--- src/rtl/lfb_pkg.sv ---
// Shared types and constants for the logic function bank.
package lfb_pkg;

  typedef enum logic [1:0] {
    IDLE  = 2'd0,
    SWEEP = 2'd1,
    DONE  = 2'd2
  } lfb_state_t;

  localparam int SIG_W = 16;
  localparam logic [SIG_W-1:0] LFSR_TAPS = 16'hB400;

  // Power-on function set for IN_W=4 builds that preload tables at reset.
  localparam logic [15:0] LFB_DEFAULT_TABLES [16] = '{
    16'h8000, 16'hFFFE, 16'h6996, 16'h0001,
    16'hAAAA, 16'hCCCC, 16'hF0F0, 16'hFF00,
    16'h7FFF, 16'h9669, 16'h0000, 16'hFFFF,
    16'h5555, 16'h3333, 16'h0F0F, 16'h00FF
  };

endpackage

--- src/rtl/logic_function_bank_if.sv ---
// Config, evaluate, result and sweep-control signals of the logic function bank.
interface logic_function_bank_if
  import lfb_pkg::*;
#(
  parameter int IN_W  = 4,
  parameter int OUT_N = 10
);
  localparam int FN_W  = (OUT_N > 1) ? $clog2(OUT_N) : 1;
  localparam int TBL_W = 1 << IN_W;

  logic             cfg_valid;
  logic             cfg_ready;
  logic [FN_W-1:0]  cfg_fn;
  logic [TBL_W-1:0] cfg_table;
  logic             in_valid;
  logic             in_ready;
  logic [IN_W-1:0]  in_bits;
  logic             out_valid;
  logic [OUT_N-1:0] out_bits;
  logic [IN_W-1:0]  out_idx;
  logic             sweep_start;
  logic             busy;
  logic             sweep_done;
  logic [SIG_W-1:0] signature;

  modport master (
    output cfg_valid, cfg_fn, cfg_table, in_valid, in_bits, sweep_start,
    input  cfg_ready, in_ready, out_valid, out_bits, out_idx, busy, sweep_done, signature
  );

  modport slave (
    input  cfg_valid, cfg_fn, cfg_table, in_valid, in_bits, sweep_start,
    output cfg_ready, in_ready, out_valid, out_bits, out_idx, busy, sweep_done, signature
  );

endinterface

--- src/rtl/lfb_sig_lfsr.sv ---
// Signature register: shifts a Fibonacci LFSR and folds in one result word per update.
// Latency: new signature visible the cycle after upd; clr wins over upd.
// Backpressure: none, updates whenever upd is high.
module lfb_sig_lfsr
  import lfb_pkg::*;
(
  input  logic             clk,
  input  logic             rst,
  input  logic             clr,
  input  logic             upd,
  input  logic [SIG_W-1:0] din,
  output logic [SIG_W-1:0] sig
);

  always_ff @(posedge clk or posedge rst) begin
    if (rst) begin
      sig <= '0;
    end else if (clr) begin
      sig <= '0;
    end else if (upd) begin
      sig <= {sig[SIG_W-2:0], ^(sig & LFSR_TAPS)} ^ din;
    end
  end

endmodule

--- src/rtl/logic_function_bank.sv ---
// Programmable truth-table bank with exhaustive self-check sweep (LFB_RESET_TABLE_EN: preload tables at reset).
// Latency: eval result registered 1 cycle after acceptance; sweep start-to-done 2^IN_W cycles.
// Backpressure: cfg/in ready only in IDLE; in_ready also drops while sweep_start is high.
module logic_function_bank
  import lfb_pkg::*;
#(
  parameter int IN_W  = 4,
  parameter int OUT_N = 10
)(
  input  logic                  clk,
  input  logic                  rst,
  logic_function_bank_if.slave  bus
);

  localparam int TBL_W = 1 << IN_W;

  lfb_state_t       state, state_nxt;
  logic [IN_W-1:0]  idx;
  logic [TBL_W-1:0] tables [OUT_N];
  logic [IN_W-1:0]  eval_vec;
  logic [OUT_N-1:0] eval_res;
  logic             cfg_rdy, in_rdy, cfg_fire, in_fire, sweep_go, sweeping;
  logic [SIG_W-1:0] sig_din;

  always_comb begin
    state_nxt = state;
    cfg_rdy   = 1'b0;
    in_rdy    = 1'b0;
    sweep_go  = 1'b0;
    case (state)
      IDLE: begin
        cfg_rdy  = 1'b1;
        in_rdy   = !bus.sweep_start;
        sweep_go = bus.sweep_start;
        if (bus.sweep_start) state_nxt = SWEEP;
      end
      SWEEP:   if (idx == '1) state_nxt = DONE;
      DONE:    state_nxt = IDLE;
      default: state_nxt = IDLE;
    endcase
  end

  assign sweeping   = (state == SWEEP);
  assign cfg_fire   = bus.cfg_valid && cfg_rdy;
  assign in_fire    = bus.in_valid && in_rdy;
  assign eval_vec   = sweeping ? idx : bus.in_bits;
  assign sig_din    = SIG_W'(eval_res);

  assign bus.cfg_ready  = cfg_rdy;
  assign bus.in_ready   = in_rdy;
  assign bus.busy       = (state != IDLE);
  assign bus.sweep_done = (state == DONE);

  // Reads the tables before any same-edge write lands, so eval sees the old value.
  always_comb begin
    eval_res = '0;
    for (int j = 0; j < OUT_N; j++) begin
      eval_res[j] = tables[j][eval_vec];
    end
  end

  always_ff @(posedge clk or posedge rst) begin
    if (rst) state <= IDLE;
    else     state <= state_nxt;
  end

  always_ff @(posedge clk or posedge rst) begin
    if (rst) begin
      idx           <= '0;
      bus.out_valid <= 1'b0;
      bus.out_bits  <= '0;
      bus.out_idx   <= '0;
    end else begin
      bus.out_valid <= in_fire || sweeping;
      if (in_fire || sweeping) begin
        bus.out_bits <= eval_res;
        bus.out_idx  <= eval_vec;
      end
      if (sweep_go)      idx <= '0;
      else if (sweeping) idx <= idx + 1'b1;
    end
  end

  always_ff @(posedge clk or posedge rst) begin
    if (rst) begin
      for (int j = 0; j < OUT_N; j++) begin
`ifdef LFB_RESET_TABLE_EN
        tables[j] <= LFB_DEFAULT_TABLES[j];
`else
        tables[j] <= '0;
`endif
      end
    end else if (cfg_fire && (int'(bus.cfg_fn) < OUT_N)) begin
      tables[bus.cfg_fn] <= bus.cfg_table;
    end
  end

  lfb_sig_lfsr u_sig (
    .clk (clk),
    .rst (rst),
    .clr (sweep_go),
    .upd (sweeping),
    .din (sig_din),
    .sig (bus.signature)
  );

endmodule

--- src/flat_wrapper.sv ---
// flat-port wrapper written by rule: the top's interface ports become plain ports
module logic_function_bank_flat import lfb_pkg::*;
#(
  parameter int IN_W  = 4,
  parameter int OUT_N = 10
)
  (clk, rst, bus_cfg_valid, bus_cfg_fn, bus_cfg_table, bus_in_valid, bus_in_bits, bus_sweep_start, bus_cfg_ready, bus_in_ready, bus_out_valid, bus_out_bits, bus_out_idx, bus_busy, bus_sweep_done, bus_signature);
  logic_function_bank_if #(.IN_W(IN_W), .OUT_N(OUT_N)) bus_i ();
  input  logic clk;
  input  logic rst;
  input wire logic [$bits(bus_i.cfg_valid)-1:0] bus_cfg_valid;
  input wire logic [$bits(bus_i.cfg_fn)-1:0] bus_cfg_fn;
  input wire logic [$bits(bus_i.cfg_table)-1:0] bus_cfg_table;
  input wire logic [$bits(bus_i.in_valid)-1:0] bus_in_valid;
  input wire logic [$bits(bus_i.in_bits)-1:0] bus_in_bits;
  input wire logic [$bits(bus_i.sweep_start)-1:0] bus_sweep_start;
  output wire logic [$bits(bus_i.cfg_ready)-1:0] bus_cfg_ready;
  output wire logic [$bits(bus_i.in_ready)-1:0] bus_in_ready;
  output wire logic [$bits(bus_i.out_valid)-1:0] bus_out_valid;
  output wire logic [$bits(bus_i.out_bits)-1:0] bus_out_bits;
  output wire logic [$bits(bus_i.out_idx)-1:0] bus_out_idx;
  output wire logic [$bits(bus_i.busy)-1:0] bus_busy;
  output wire logic [$bits(bus_i.sweep_done)-1:0] bus_sweep_done;
  output wire logic [$bits(bus_i.signature)-1:0] bus_signature;
  assign bus_i.cfg_valid = bus_cfg_valid;
  assign bus_i.cfg_fn = bus_cfg_fn;
  assign bus_i.cfg_table = bus_cfg_table;
  assign bus_i.in_valid = bus_in_valid;
  assign bus_i.in_bits = bus_in_bits;
  assign bus_i.sweep_start = bus_sweep_start;
  assign bus_cfg_ready = bus_i.cfg_ready;
  assign bus_in_ready = bus_i.in_ready;
  assign bus_out_valid = bus_i.out_valid;
  assign bus_out_bits = bus_i.out_bits;
  assign bus_out_idx = bus_i.out_idx;
  assign bus_busy = bus_i.busy;
  assign bus_sweep_done = bus_i.sweep_done;
  assign bus_signature = bus_i.signature;
  logic_function_bank #(.IN_W(IN_W), .OUT_N(OUT_N)) u_core (.clk(clk), .rst(rst), .bus(bus_i));
endmodule
--- config.mk ---
export PLATFORM = ihp-sg13g2
export DESIGN_NAME = logic_function_bank_flat
export DESIGN_NICKNAME = d
export VERILOG_FILES = /design/src/rtl/lfb_pkg.sv /design/src/rtl/logic_function_bank_if.sv /design/src/rtl/lfb_sig_lfsr.sv /design/src/rtl/logic_function_bank.sv /design/src/flat_wrapper.sv
export SDC_FILE = /design/constraint.sdc
export NUM_CORES = 1
export LEC_CHECK = 0
export BUFFER_PORTS_ARGS = -buffer_cell sg13g2_buf_2
export CAP_MARGIN = 20
export CORE_MARGIN = 20
export CORE_UTILIZATION = 43
export CTS_BUF_LIST = sg13g2_buf_4
export CTS_CLUSTER_SIZE = 5
export DETAILED_ROUTE_END_ITERATION = 6
export GPL_TIMING_DRIVEN = 0
export PLACE_DENSITY = 0.62
export SLEW_MARGIN = 10
export SYNTH_ARGS = -nofsm -noshare
export SYNTH_HDL_FRONTEND = slang
export SYNTH_HIERARCHICAL = 1
export SYNTH_SLANG_ARGS = --single-unit
--- constraint.sdc ---
create_clock -name clk -period 5.8 [get_ports clk]
set_clock_uncertainty 0.15 [all_clocks]
set_input_delay 0.29 -clock clk [delete_from_list [all_inputs] [get_ports clk]]
set_output_delay 0.29 -clock clk [all_outputs]
set_load 0.02 [all_outputs]
Word level (Yosys, flattened, before mapping)
Index checks and enable logic that the tools add are counted.
{"block": "classes", "n_addsub": 1, "n_mul": 0, "n_div": 0, "order_cmp": 4, "eq_ne": 5, "n_shift": 0, "n_mux": 34, "bitwise": 2, "n_reduce_logical": 11}
{"op": "$bwmux 160", "count": 1}
{"op": "$demux 16 s4", "count": 1}
{"op": "$mux 16", "count": 3}
{"op": "$bmux 1 s4", "count": 10}
{"op": "$reduce_xor 16->1", "count": 1}
{"op": "$xor 16x10->16", "count": 1}
{"op": "$mux 1", "count": 13}
{"op": "$mux 4", "count": 3}
{"op": "$ge 5x5->1 const B", "count": 1}
{"op": "$lt 4x5->1 const B", "count": 1}
{"op": "$lt 5x1->1 const B", "count": 1}
{"op": "$not 4->5", "count": 1}
{"op": "$add 4x1->4 const B", "count": 1}
{"op": "$eq 4x4->1 const B", "count": 1}
{"op": "$logic_and 1x1->1", "count": 4}
{"op": "$lt 4x4->1 const B", "count": 1}
{"op": "$mux 2", "count": 2}
{"op": "$ne 2x2->1 const B", "count": 2}
{"op": "$pmux 2 s2", "count": 1}
{"op": "$reduce_bool 2->1", "count": 2}
{"op": "$eq 2x1->1 const B", "count": 1}
{"op": "$eq 2x2->1 const B", "count": 1}
{"op": "$logic_not 2->1", "count": 1}
{"op": "$reduce_and 2->1", "count": 1}
{"op": "other kinds (2)", "count": 2}
{"block": "word_totals", "reg_bits": 197, "latchBits": 0, "ram_bits": 0, "mem_bits_ro": 0, "inputBits": 29, "output_inout_bits": 35, "word_cells": 73, "mem_count": 0}

Depth between registers and ports, before layout
Gate-level depths: netlist of the first run.
{"block": "depth", "word_depth": 7, "ltp_mapped": 14}

Hierarchy
The synthesis of the first run kept the hierarchy.
{"module": "logic_function_bank", "instances": 1, "cells_each": 729, "area_per_inst_um2": 15702.8}
{"module": "lfb_sig_lfsr", "instances": 1, "cells_each": 92, "area_per_inst_um2": 1547.7}

Worst setup path before layout of the first run
OpenSTA, ideal clock, no wires.
{"block": "synth_timing", "path_kind": "register to register", "start": "reg u_core.state[0]", "end": "reg u_core.u_sig.sig[0]", "setup_time_ns": 0.121, "arrival_ns": 1.419, "setup_slack_ns": 4.110, "stages_incl_launch_ff": 14, "n_path_buf": 3, "period_less_slack_ns": 1.690, "cell_sequence": "dfrbpq_1 -> buf_8 -> nand2b_2 -> mux2_1 -> buf_4 -> buf_8 -> mux2_1 -> a21oi_1 -> nand4_1 -> nand2_1 -> xor2_1 -> nand2_1 -> nor2_1 -> nand3b_1"}
{"block": "synth_between", "elab_chain_cells": 7, "elab_cells_between_ends": 10}
{"element": "start: declaration", "line_no": "logic_function_bank.sv:17", "source": "lfb_state_t state, state_nxt;"}
{"element": "start signal: assignment", "line_no": "logic_function_bank.sv:64", "source": "else state <= state_nxt;"}
{"element": "$eq 2x1->1", "line_no": "logic_function_bank.sv:43", "source": "assign sweeping = (state == SWEEP);"}
{"element": "$mux 4", "line_no": "logic_function_bank.sv:46", "source": "assign eval_vec = sweeping ? idx : bus.in_bits;"}
{"element": "$bmux 1 s4", "line_no": "logic_function_bank.sv:58", "source": "eval_res[j] = tables[j][eval_vec];"}
{"element": "$mux 1 (not written as such)", "line_no": "logic_function_bank.sv:58"}
{"element": "via u_core.eval_res[0]", "line_no": "logic_function_bank.sv:21", "source": "logic [OUT_N-1:0] eval_res;"}
{"element": "$xor 16x10->16", "line_no": "lfb_sig_lfsr.sv:21", "source": "sig <= {sig[SIG_W-2:0], ^(sig & LFSR_TAPS)} ^ din;"}
{"element": "$mux 16", "line_no": "lfb_sig_lfsr.sv:20", "source": "end else if (upd) begin"}
{"element": "$mux 16", "line_no": "lfb_sig_lfsr.sv:18", "source": "end else if (clr) begin"}
{"element": "end signal: assignment", "line_no": "lfb_sig_lfsr.sv:21"}
{"element": "end: declaration", "line_no": "lfb_sig_lfsr.sv:12", "source": "output logic [SIG_W-1:0] sig"}
The timed path passes the listed nets, and every way through them passes these cells. The select of a mux whose other input is x is not followed.
A chain may end at the register's enable or synchronous reset.

Worst setup path in the final report of the first run
{"block": "layout_timing", "start": "reg u_core.state[1]", "end": "reg u_core.u_sig.sig[2]"}
Same word-level chain as after synthesis.

==> flow_summary.ini, run 1 <==
[global_routing]
grt_max_degree = 17
grt_overflow = 0
track_usage_pct = 9.00
grt_pass1_wl_mm = 57.3
antenna_found_initial = 0
grt_pass1_vias = 7182

[clock_tree]
htree_levels = 5
cts_buffers = 49
clk_pin_slew_ps = 40
cts_tree = done
cts_setup_buffers = 0
worstSkewPairLatency_ps = 410
cts_sinks = 197
cts_max_path_buffers = 3
clock-root-buffer = buf_4
cts_resized = 0

[finish]
drive_gt1_share_pct = 13.3
post-route-util_pct = 49.3
antennaDiodeCount = 0
fin_area_um2 = 19300
finalNetCount = 1057
final_cell_count_no_fill = 1031
area_growth_pct = 12.2

[power]
vdd_ir_drop_max_uv = 4160
cellPowerDensity_nw_per_um2 = 265
power.internal_mw = 3.73
leakage_nw = 1360
p_sw_share_pct = 27.2
clock_power_share_pct = 12.5
p_comb_share_pct = 34.4
p_seq_share_pct = 53.1
p_switching_mw = 1.39
power_mw = 5.13

[sta]
fmax_mhz = 353
period_minus_slack_ps = 2830
timing.final.ws_setup_ps = 2970
hold_violations = 0
drv_slew = 0
fin_setup_tns_ps = 0
fanout_violations = 1
grt_setup_unrepaired = false
slew-limit-headroom_pct = 81.3
fin_crit_sh_pct = 48.8
finalSetupViolations = 0
worst_pin_slew_ps = 470
timing.hold.ws_ps = 34.5

[floorplan]
taps = 0
coreArea_um2 = 39200
dieArea_um2 = 57700
fp-row-count = 52
io_pins = 64
floorplan.die.height_um = 240
initial_core_util_pct = 44.0
die_w_um = 240

[setup_path]
crit_start = u_core/state[1]$_DFFE_PP0P_
r2r_slack_ps = 2970
crit_arrival_ps = 2950
reg2reg_to = u_core/u_sig/sig[2]$_DFFE_PP0P_
path_common_cell = buf_1
crit_path_max_incr_delay_ps = 340
crit_type = reg -> reg
cp_cell_sequence = nand2b_2 -> buf_8 -> buf_1 -> mux2_1 -> buf_4 -> buf_1 -> buf_4 -> buf_1 -> nor2_1 -> o21ai_1 -> nand4_1 -> nand2_1 -> xor2_1 -> nor2_1 -> nor3_1
critPathSlowestCell = nand4_1
start_kind = flip-flop
r2r_cells = 15
crit_fanout = 8
reg2reg_from = u_core/state[1]$_DFFE_PP0P_
cp_data_required_time_ps = 5920
end_kind = flip-flop
crit_path_end = u_core/u_sig/sig[2]$_DFFE_PP0P_

[synthesis]
synth_area_leader_cell = dfrbpq_1
synth_ff_type = dfrbpq_1
yosysWarnings = 5
synth.area.mux_share_pct = 21.3
yosys.area_share.simple_pct = 11.5
avgSynthCellArea_um2 = 21.0
synthTopCellsByArea = dfrbpq_1 56%, mux2_1 16%, mux4_1 4.9%, nand2_1 3.7%, nor2_1 2.2%
synth_xor_area_share_pct = 1.68
ys_ff_latch = 197
syn_area_um2 = 17300
yosysTopAreaCellShare_pct = 55.9
synth_compound_area_share_pct = 3.84
ys_seq_area_share_pct = 55.9
syn_inst = 821
ys_types = 29
synthTopCellsByCount = 197 x dfrbpq_1, 156 x mux2_1, 87 x nand2_1, 53 x nor2_1, 41 x inv_1
synthMostInstantiatedCell = dfrbpq_1
synth_comb_area_leader = multiplexers

[routing]
drtIter0Drc = 526
avgRoutedWirePerCell_um = 37.8
viasPerCell = 6.65
via_count = 6861
drc = 0
firstDrtPassIters = 4
wirelength_mm = 39.0
ant_nets = 0

[status]
violations = max-fanout violations
status = finished with violations

[place]
pre_cts_slack_ps = 3050
dp_hpwl_mm = 30.3
port_buffers = 45
place_area_um2 = 18300
globalplace.congestion = 0.508
placed_cells = 961

[hold_path]
hold_path.class = in -> reg
whs_path_depth = 2

[flow_run]
cap_viol_max_count = 0
-- cells in the final DEF (no fill, tap or decap), types with 7 or more instances in the layout --
| cell type | n |
|---|---|
| dfrbpq_1 | 197 |
| buf_2 | 71 |
| o21ai_1 | 35 |
| nor3_1 | 31 |
| a21oi_1 | 10 |
| xor2_1 | 17 |
| buf_8 | 8 |
| nand4_1 | 11 |
| buf_4 | 54 |
| inv_1 | 46 |
| buf_1 | 123 |
| nand3b_1 | 7 |
| and2_1 | 11 |
| mux4_1 | 22 |
| a22oi_1 | 21 |
| mux2_1 | 156 |
| dlygate4sd3_1 | 16 |
| nand2_1 | 87 |
| nand3_1 | 30 |
| nor2_1 | 53 |
-- power by group through the flow --
stage                     Clock [mW]  Sequential [mW]  Combinational, mW
after floorplan                    0             2.76               1.18
after global placement             0             2.77               1.65
after detailed placement           0             2.75               1.75
after CTS                      0.638             2.73               1.76
after global routing           0.697             2.76               1.92
final                          0.640             2.72               1.76
-- final cells by class --
class                           count  area (µm²)
Fill cell                        2176       19900
Sequential cell                   197        9650
Multi-Input combinational cell    508        6620
Timing Repair Buffer              151        1320
Buffer                             72         737
Clock buffer                       49         711
Inverter                           43         241
Tie cell                            6        43.5
Clock inverter                      5        27.2
-- sequential cells by signal, indices dropped and copies added (netlist names) --
register,count
u_core/bus.out_bits,10
u_core/bus.out_idx,4
u_core/bus.out_valid,1
u_core/idx,4
u_core/state,2
u_core/tables,160
u_core/u_sig/sig,16
-- what timing repair did --
item	in CTS	in global routing
setup endpoints to repair	0	0
hold buffers	9	7
endpoints found under the hold margin	13	11
-- worst max-delay path: cells and delay by family (launching register included) --
family	cells	cell delay [ps]
AOI/OAI and AO/OA	1	90
buffers and inverters	6	1060
xor gates and xnor gates	1	130
DFF	1	210
muxes	1	190
and+or+nand+nor	6	860
-- cells by family (layout without fill, tap and decap cells) --
| group | Yosys count | after routing |
|---|---|---|
| AO/OA/AOI/OAI | 68 | 68 |
| other | 1 | 6 |
| multiplexers | 178 | 178 |
| buffers and inverters | 115 | 320 |
| AND/OR/NAND/NOR | 242 | 242 |
| flip-flops | 197 | 197 |
| XOR/XNOR | 20 | 20 |
-- layer usage --
metal   track usage [%]  wire length [µm]
Metal5                0                 0
Metal2             21.0             19100
Metal3             15.5             18900
Metal4           0.0752               996
-- worst min path at each step --
stage	from	end	slack, ps
finish	bus_cfg_table[0]	u_core/tables[112]$_DFFE_PP0P_	30
detailed placement	u_core/bus.out_idx[3]$_DFFE_PP0P_	u_core/bus.out_idx[3]$_DFFE_PP0P_	130
global route	bus_cfg_table[0]	u_core/tables[112]$_DFFE_PP0P_	3
global placement	u_core/bus.out_idx[3]$_DFFE_PP0P_	u_core/bus.out_idx[3]$_DFFE_PP0P_	120
floorplan	u_core/tables[105]$_DFFE_PP0P_	u_core/tables[105]$_DFFE_PP0P_	130
CTS	bus_cfg_table[9]	u_core/tables[105]$_DFFE_PP0P_	3
No activity file was read; power rests on OpenSTA's default activity.
==> inputs of run 2 (changes only) <==
--- a/config.mk
+++ b/config.mk
@@ -5,6 +5,7 @@
 export SDC_FILE = /design/constraint.sdc
 export NUM_CORES = 1
 export LEC_CHECK = 0
+export ABC_AREA = 1
 export BUFFER_PORTS_ARGS = -buffer_cell sg13g2_buf_2
 export CAP_MARGIN = 20
 export CORE_MARGIN = 20
@@ -13,7 +14,7 @@
 export CTS_CLUSTER_SIZE = 5
 export DETAILED_ROUTE_END_ITERATION = 6
 export GPL_TIMING_DRIVEN = 0
-export PLACE_DENSITY = 0.62
+export PLACE_DENSITY = 0.61
 export SLEW_MARGIN = 10
 export SYNTH_ARGS = -nofsm -noshare
 export SYNTH_HDL_FRONTEND = slang
==> constraint.sdc (replaced) <==
create_clock -name clk -period 2.9 [get_ports clk]
set_clock_uncertainty 0.15 [all_clocks]
set_input_delay 0.145 -clock clk [delete_from_list [all_inputs] [get_ports clk]]
set_output_delay 0.145 -clock clk [all_outputs]
set_load 0.02 [all_outputs]
==> flow_summary.ini, run 2 <==
[setup_path]
end_kind = flip-flop
crit_fanout = 8
crit_type = reg -> reg
crit_arrival_ps = 2800
start_kind = flip-flop
r2r_slack_ps = 230
cp_data_required_time_ps = 3020

[sta]
fmax_mhz = 374
drv_slew = 0
fin_setup_tns_ps = 0
slew-limit-headroom_pct = 83.4
timing.final.ws_setup_ps = 226
fanout_violations = 1
grt_setup_unrepaired = false
timing.hold.ws_ps = 57.3
fin_crit_sh_pct = 92.2
worst_pin_slew_ps = 416
hold_violations = 0
finalSetupViolations = 0
period_minus_slack_ps = 2670

[synthesis]
ys_types = 27
avgSynthCellArea_um2 = 16.0
syn_inst = 1141
synthTopCellsByArea = dfrbpq_1 53%, nand2_1 9.2%, o21ai_1 9.0%, nand3_1 8.3%, nand2b_1 3.5%
synth_ff_type = dfrbpq_1
ys_ff_latch = 197
yosysTopAreaCellShare_pct = 52.8
ys_seq_area_share_pct = 52.8
synth_area_leader_cell = dfrbpq_1
syn_area_um2 = 18300
yosysWarnings = 5
synthTopCellsByCount = 232 x nand2_1, 197 x dfrbpq_1, 182 x o21ai_1, 168 x nand3_1, 70 x nand2b_1
synthMostInstantiatedCell = nand2_1

[clock_tree]
htree_levels = 5
cts_tree = done
cts_sinks = 197
worstSkewPairLatency_ps = 420
hold_buffers = 27
clock-root-buffer = buf_4
clk_pin_slew_ps = 50
cts_resized = 0
cts_buffers = 49
cts_max_path_buffers = 3
cts_setup_buffers = 0

[routing]
viasPerCell = 6.65
wirelength_mm = 51.6
firstDrtPassIters = 4
drtIter0Drc = 839
avgRoutedWirePerCell_um = 36.5
via_count = 9402
ant_nets = 0
drc = 0

[floorplan]
floorplan.die.height_um = 246
die_w_um = 246
coreArea_um2 = 41300
fp-row-count = 53
initial_core_util_pct = 44.3
dieArea_um2 = 60600
io_pins = 64
taps = 0

[place]
globalplace.congestion = 0.517
dp_hpwl_mm = 38.2
place_area_um2 = 19800
placed_cells = 1332
pre_cts_slack_ps = 257
port_buffers = 63

[status]
status = finished with violations
violations = max-fanout violations

[finish]
mostFrequentLayoutCells = 232 x nand2_1, 197 x dfrbpq_1, 182 x o21ai_1, 168 x nand3_1, 135 x buf_1
drive_gt1_share_pct = 16.9
antennaDiodeCount = 0
regMostFlops = u_core/tables
largest_reg_flops = 160
finalNetCount = 1440
final_common_cell = nand2_1
fin_area_um2 = 21000
final_cell_count_no_fill = 1414
largest_registers = u_core/tables x160, u_core/u_sig/sig x16, u_core/bus.out_bits x10
area_growth_pct = 14.8
fill_cells = 2426

[global_routing]
grt_overflow = 0
grt_pass1_vias = 9181
grt_pass1_wl_mm = 73.7
grt_max_degree = 17
antenna_found_initial = 0
track_usage_pct = 11.1

[power]
vdd_ir_drop_max_uv = 36700
leakage_nw = 1370
cellPowerDensity_nw_per_um2 = 532

[flow_run]
cap_viol_max_count = 0

[hold_path]
hold_path.class = in -> reg
==> run 2: changes by cell type after synthesis, sizes merged, moves of 11 or more <==
cell    previous run  this run
o21ai             35       182
nand2             87       275
nand3b             7        48
nand3             30       168
nor3              31         2
mux4              22         0
and2              11         0
nand2b             4        70
nand4             11         0
inv               43        71
a22oi             21         0
nor2              53        15
mux2             156         0
==> run 2: cell families after synthesis <==
kind of cell	Yosys count	synth area share [%]
and+or+nand+nor	583	28.1
DFF	197	52.8
AOI/OAI and AO/OA	189	9.40
buffers and inverters	153	8.31
xor gates and xnor gates	18	1.43
other	1	0.0397
==> run 2: final cells by class <==
type / instances / area, µm² / share of cell area [%]
repair buffers: 214 / 1920 / 9.15
clock buffers: 49 / 711 / 3.39
plain buffers: 82 / 1120 / 5.32
multi-input cells: 790 / 7110 / 33.9
clock inverters: 5 / 27.2 / 0.130
tie cells: 6 / 43.5 / 0.207
inverters: 71 / 406 / 1.94
flip-flops and latches: 197 / 9650 / 46.0
==> run 2: report_power, final <==
group	total (mW)	switching (mW)	internal (mW)
logic	4.57	2.74	1.82
registers	5.28	0.320	4.96
clock network	1.31	0.685	0.626
==> run 2: per-layer routing <==
layer   GRT usage, %  up-vias  routed length (µm)
Metal5        0.0622        -                 342
Metal4         0.572       22                3550
Metal3          18.6      440               24100
Metal2          25.9     4483               23600
Metal1             -     4457                   -
==> run 2: final timing paths <==
| path | to | start | depth (start not counted) |
|---|---|---|---|
| setup / recovery | u_core/u_sig/sig[8]$_DFFE_PP0P_ | u_core/state[0]$_DFFE_PP0P_ | 17 |
| hold / removal | u_core/bus.out_idx[0]$_DFFE_PP0P_ | bus_in_bits[0] | 5 |
| setup reg to reg | u_core/u_sig/sig[8]$_DFFE_PP0P_ | u_core/state[0]$_DFFE_PP0P_ | 17 |
| hold reg to reg | u_core/tables[145]$_DFFE_PP0P_ | u_core/tables[145]$_DFFE_PP0P_ | 2 |
| max in group asynchronous | u_core/tables[155]$_DFFE_PP0P_ | rst | 7 |
| min in group asynchronous | u_core/tables[86]$_DFFE_PP0P_ | rst | 4 |
==> run 2: metrics by stage <==
step / total power, mW / utilization, %
after floorplan: 8.18 / -
after global placement: 9.47 / 45.8
after detailed placement: 9.76 / 48.0
after CTS: 11.1 / 50.8
after global routing: 11.7 / 50.9
final: 11.2 / 50.9
==> run 2: critical path, stage by stage (launching register included) <==
cell	delay, ps
dfrbpq_1	200
buf_8	90
inv_4	20
nor2_2	60
buf_8	90
buf_1	160
nand2_1	80
o21ai_1	70
buf_8	120
buf_1	280
buf_2	210
buf_1	310
nand3_1	200
nand3_1	90
nand2_2	170
xor2_1	130
nand2_2	60
o21ai_1	40
==> inputs of run 3 (changes only) <==
--- a/config.mk
+++ b/config.mk
@@ -10,7 +10,7 @@
 export CAP_MARGIN = 20
 export CORE_MARGIN = 20
 export CORE_UTILIZATION = 43
-export CTS_BUF_LIST = sg13g2_buf_4
+export CTS_BUF_LIST = sg13g2_buf_2 sg13g2_buf_4 sg13g2_buf_8
 export CTS_CLUSTER_SIZE = 5
 export DETAILED_ROUTE_END_ITERATION = 6
 export GPL_TIMING_DRIVEN = 0
==> flow_summary.ini, run 3 (synthesized netlist as in run 2, its figures left out) <==
[setup_path]
reg2reg_from = u_core/state[0]$_DFFE_PP0P_
r2r_slack_ps = 230
crit_type = reg -> reg
crit_arrival_ps = 2710
start_kind = flip-flop
cp_data_required_time_ps = 2940
end_kind = flip-flop
crit_fanout = 8
r2r_cells = 20
reg2reg_to = u_core/u_sig/sig[0]$_DFFE_PP0P_

[clock_tree]
cts_buffers = 49
clock-root-buffer = buf_8
clk_pin_slew_ps = 30
cts_tree = done
worstSkewPairLatency_ps = 310
htree_levels = 5
cts_max_path_buffers = 3
cts_sinks = 197
cts_setup_buffers = 0

[power]
vdd_ir_drop_max_uv = 38400
leakage_nw = 1370
cellPowerDensity_nw_per_um2 = 560

[finish]
largest_reg_flops = 160
final_cell_count_no_fill = 1402
largest_registers = u_core/tables x160, u_core/u_sig/sig x16, u_core/bus.out_bits x10
fin_area_um2 = 21200
mostFrequentLayoutCells = 232 x nand2_1, 197 x dfrbpq_1, 182 x o21ai_1, 168 x nand3_1, 135 x buf_1
regMostFlops = u_core/tables
antennaDiodeCount = 0
drive_gt1_share_pct = 17.0
final_common_cell = nand2_1
finalNetCount = 1428
area_growth_pct = 16.1
fill_cells = 2390

[sta]
slew-limit-headroom_pct = 83.1
fin_setup_tns_ps = 0
fin_crit_sh_pct = 92.1
grt_setup_unrepaired = false
finalSetupViolations = 0
period_minus_slack_ps = 2670
timing.hold.ws_ps = 2.32
fanout_violations = 1
drv_slew = 0
fmax_mhz = 374
worst_pin_slew_ps = 423
hold_violations = 0

[global_routing]
antenna_found_initial = 0
grt_pass1_vias = 9125
track_usage_pct = 11.1
grt_pass1_wl_mm = 73.6
grt_max_degree = 17
grt_overflow = 0

[routing]
wirelength_mm = 51.6
avgRoutedWirePerCell_um = 36.8
firstDrtPassIters = 5
drtIter0Drc = 886
drc = 0
viasPerCell = 6.65
ant_nets = 0
via_count = 9328

[hold_path]
whs_path_depth = 3
holdPathEnd = u_core/tables[83]$_DFFE_PP0P_
hp-start = bus_cfg_table[3]
hold_path.class = in -> reg

[floorplan]
taps = 0
fp-row-count = 53
dieArea_um2 = 60600
coreArea_um2 = 41300
io_pins = 64
die_w_um = 246
floorplan.die.height_um = 246
initial_core_util_pct = 44.3

[place]
place_area_um2 = 19800
placed_cells = 1332
port_buffers = 63
globalplace.congestion = 0.517
dp_hpwl_mm = 38.2

[status]
status = finished with violations
violations = max-fanout violations

[flow_run]
cap_viol_max_count = 0
==> run 3: cell types whose count changed in the layout (fill, tap and decap cells not counted) <==
cell | before | now
buf_4 | 56 | 7
buf_8 | 22 | 71
dlygate4sd3_1 | 28 | 16
==> run 3: what timing repair did <==
item / in CTS / in global routing
hold buffers: 16 / 0
endpoints found under the hold margin: 28 / 0
gates resized for setup: 0 / 0
==> run 3: metal layers <==
| layer | wire, µm | track usage [%] | part of all wire, % |
|---|---|---|---|
| Metal4 | 3560 | 0.336 | 6.9 |
| Metal3 | 24100 | 18.5 | 47 |
| Metal5 | 371 | 0.0622 | 0.72 |
| Metal2 | 23600 | 26.2 | 46 |
==> run 3: power by group <==
part / internal [mW] / total (mW) / switching, mW
Clock: 1.24 / 2.05 / 0.803
Combinational: 1.81 / 4.54 / 2.73
Sequential: 4.98 / 5.30 / 0.320
==> run 3: final cells by class <==
type                       instances  area [µm²]  share of cell area, %
inverter                          71         406                   1.91
buffer                            82        1120                   5.25
sequential                       197        9650                   45.4
multi-input combinational        790        7110                   33.5
timing repair buffer             202        1730                   8.12
clock buffer                      49        1160                   5.44
tie                                6        43.5                  0.205
clock inverter                     5        27.2                  0.128
==> run 3: worst max path at each step <==
stage | from | to | slack (ps) | depth (start not counted)
after floorplan | rst | u_core/bus.out_bits[0]$_DFFE_PP0P_ | 830 | 1
after global placement | rst | u_core/tables[4]$_DFFE_PP0P_ | -30 | 2
after detailed placement | u_core/state[0]$_DFFE_PP0P_ | u_core/u_sig/sig[0]$_DFFE_PP0P_ | 260 | 20
after CTS | u_core/state[0]$_DFFE_PP0P_ | u_core/u_sig/sig[0]$_DFFE_PP0P_ | 240 | 20
after global routing | u_core/state[0]$_DFFE_PP0P_ | u_core/u_sig/sig[0]$_DFFE_PP0P_ | 70 | 20
final | u_core/state[0]$_DFFE_PP0P_ | u_core/u_sig/sig[0]$_DFFE_PP0P_ | 230 | 20
==> run 3: stage by stage <==
step	setup slack [ps]	util, %	power, mW
finish	228	51.5	11.9
global placement	-34.1	45.8	9.47
detailed placement	257	48.0	9.76
CTS	238	51.5	11.8
floorplan	834	-	8.18
global route	70.8	51.5	12.4
==> run 3: worst max-delay path: stages, from the launching register on <==
cell and delay [ps]:
dfrbpq_1 190, buf_8 90, inv_4 20, nor2_2 60, buf_8 90, buf_1 160
nand2_1 80, o21ai_1 70, buf_8 120, buf_1 280, inv_2 210, buf_4 140
buf_1 230, nand3_1 120, nand2_2 150, xor2_1 130, nand2_1 60, nand2_1 50
nand2b_1 40, nand3_1 60, nand2_1 40
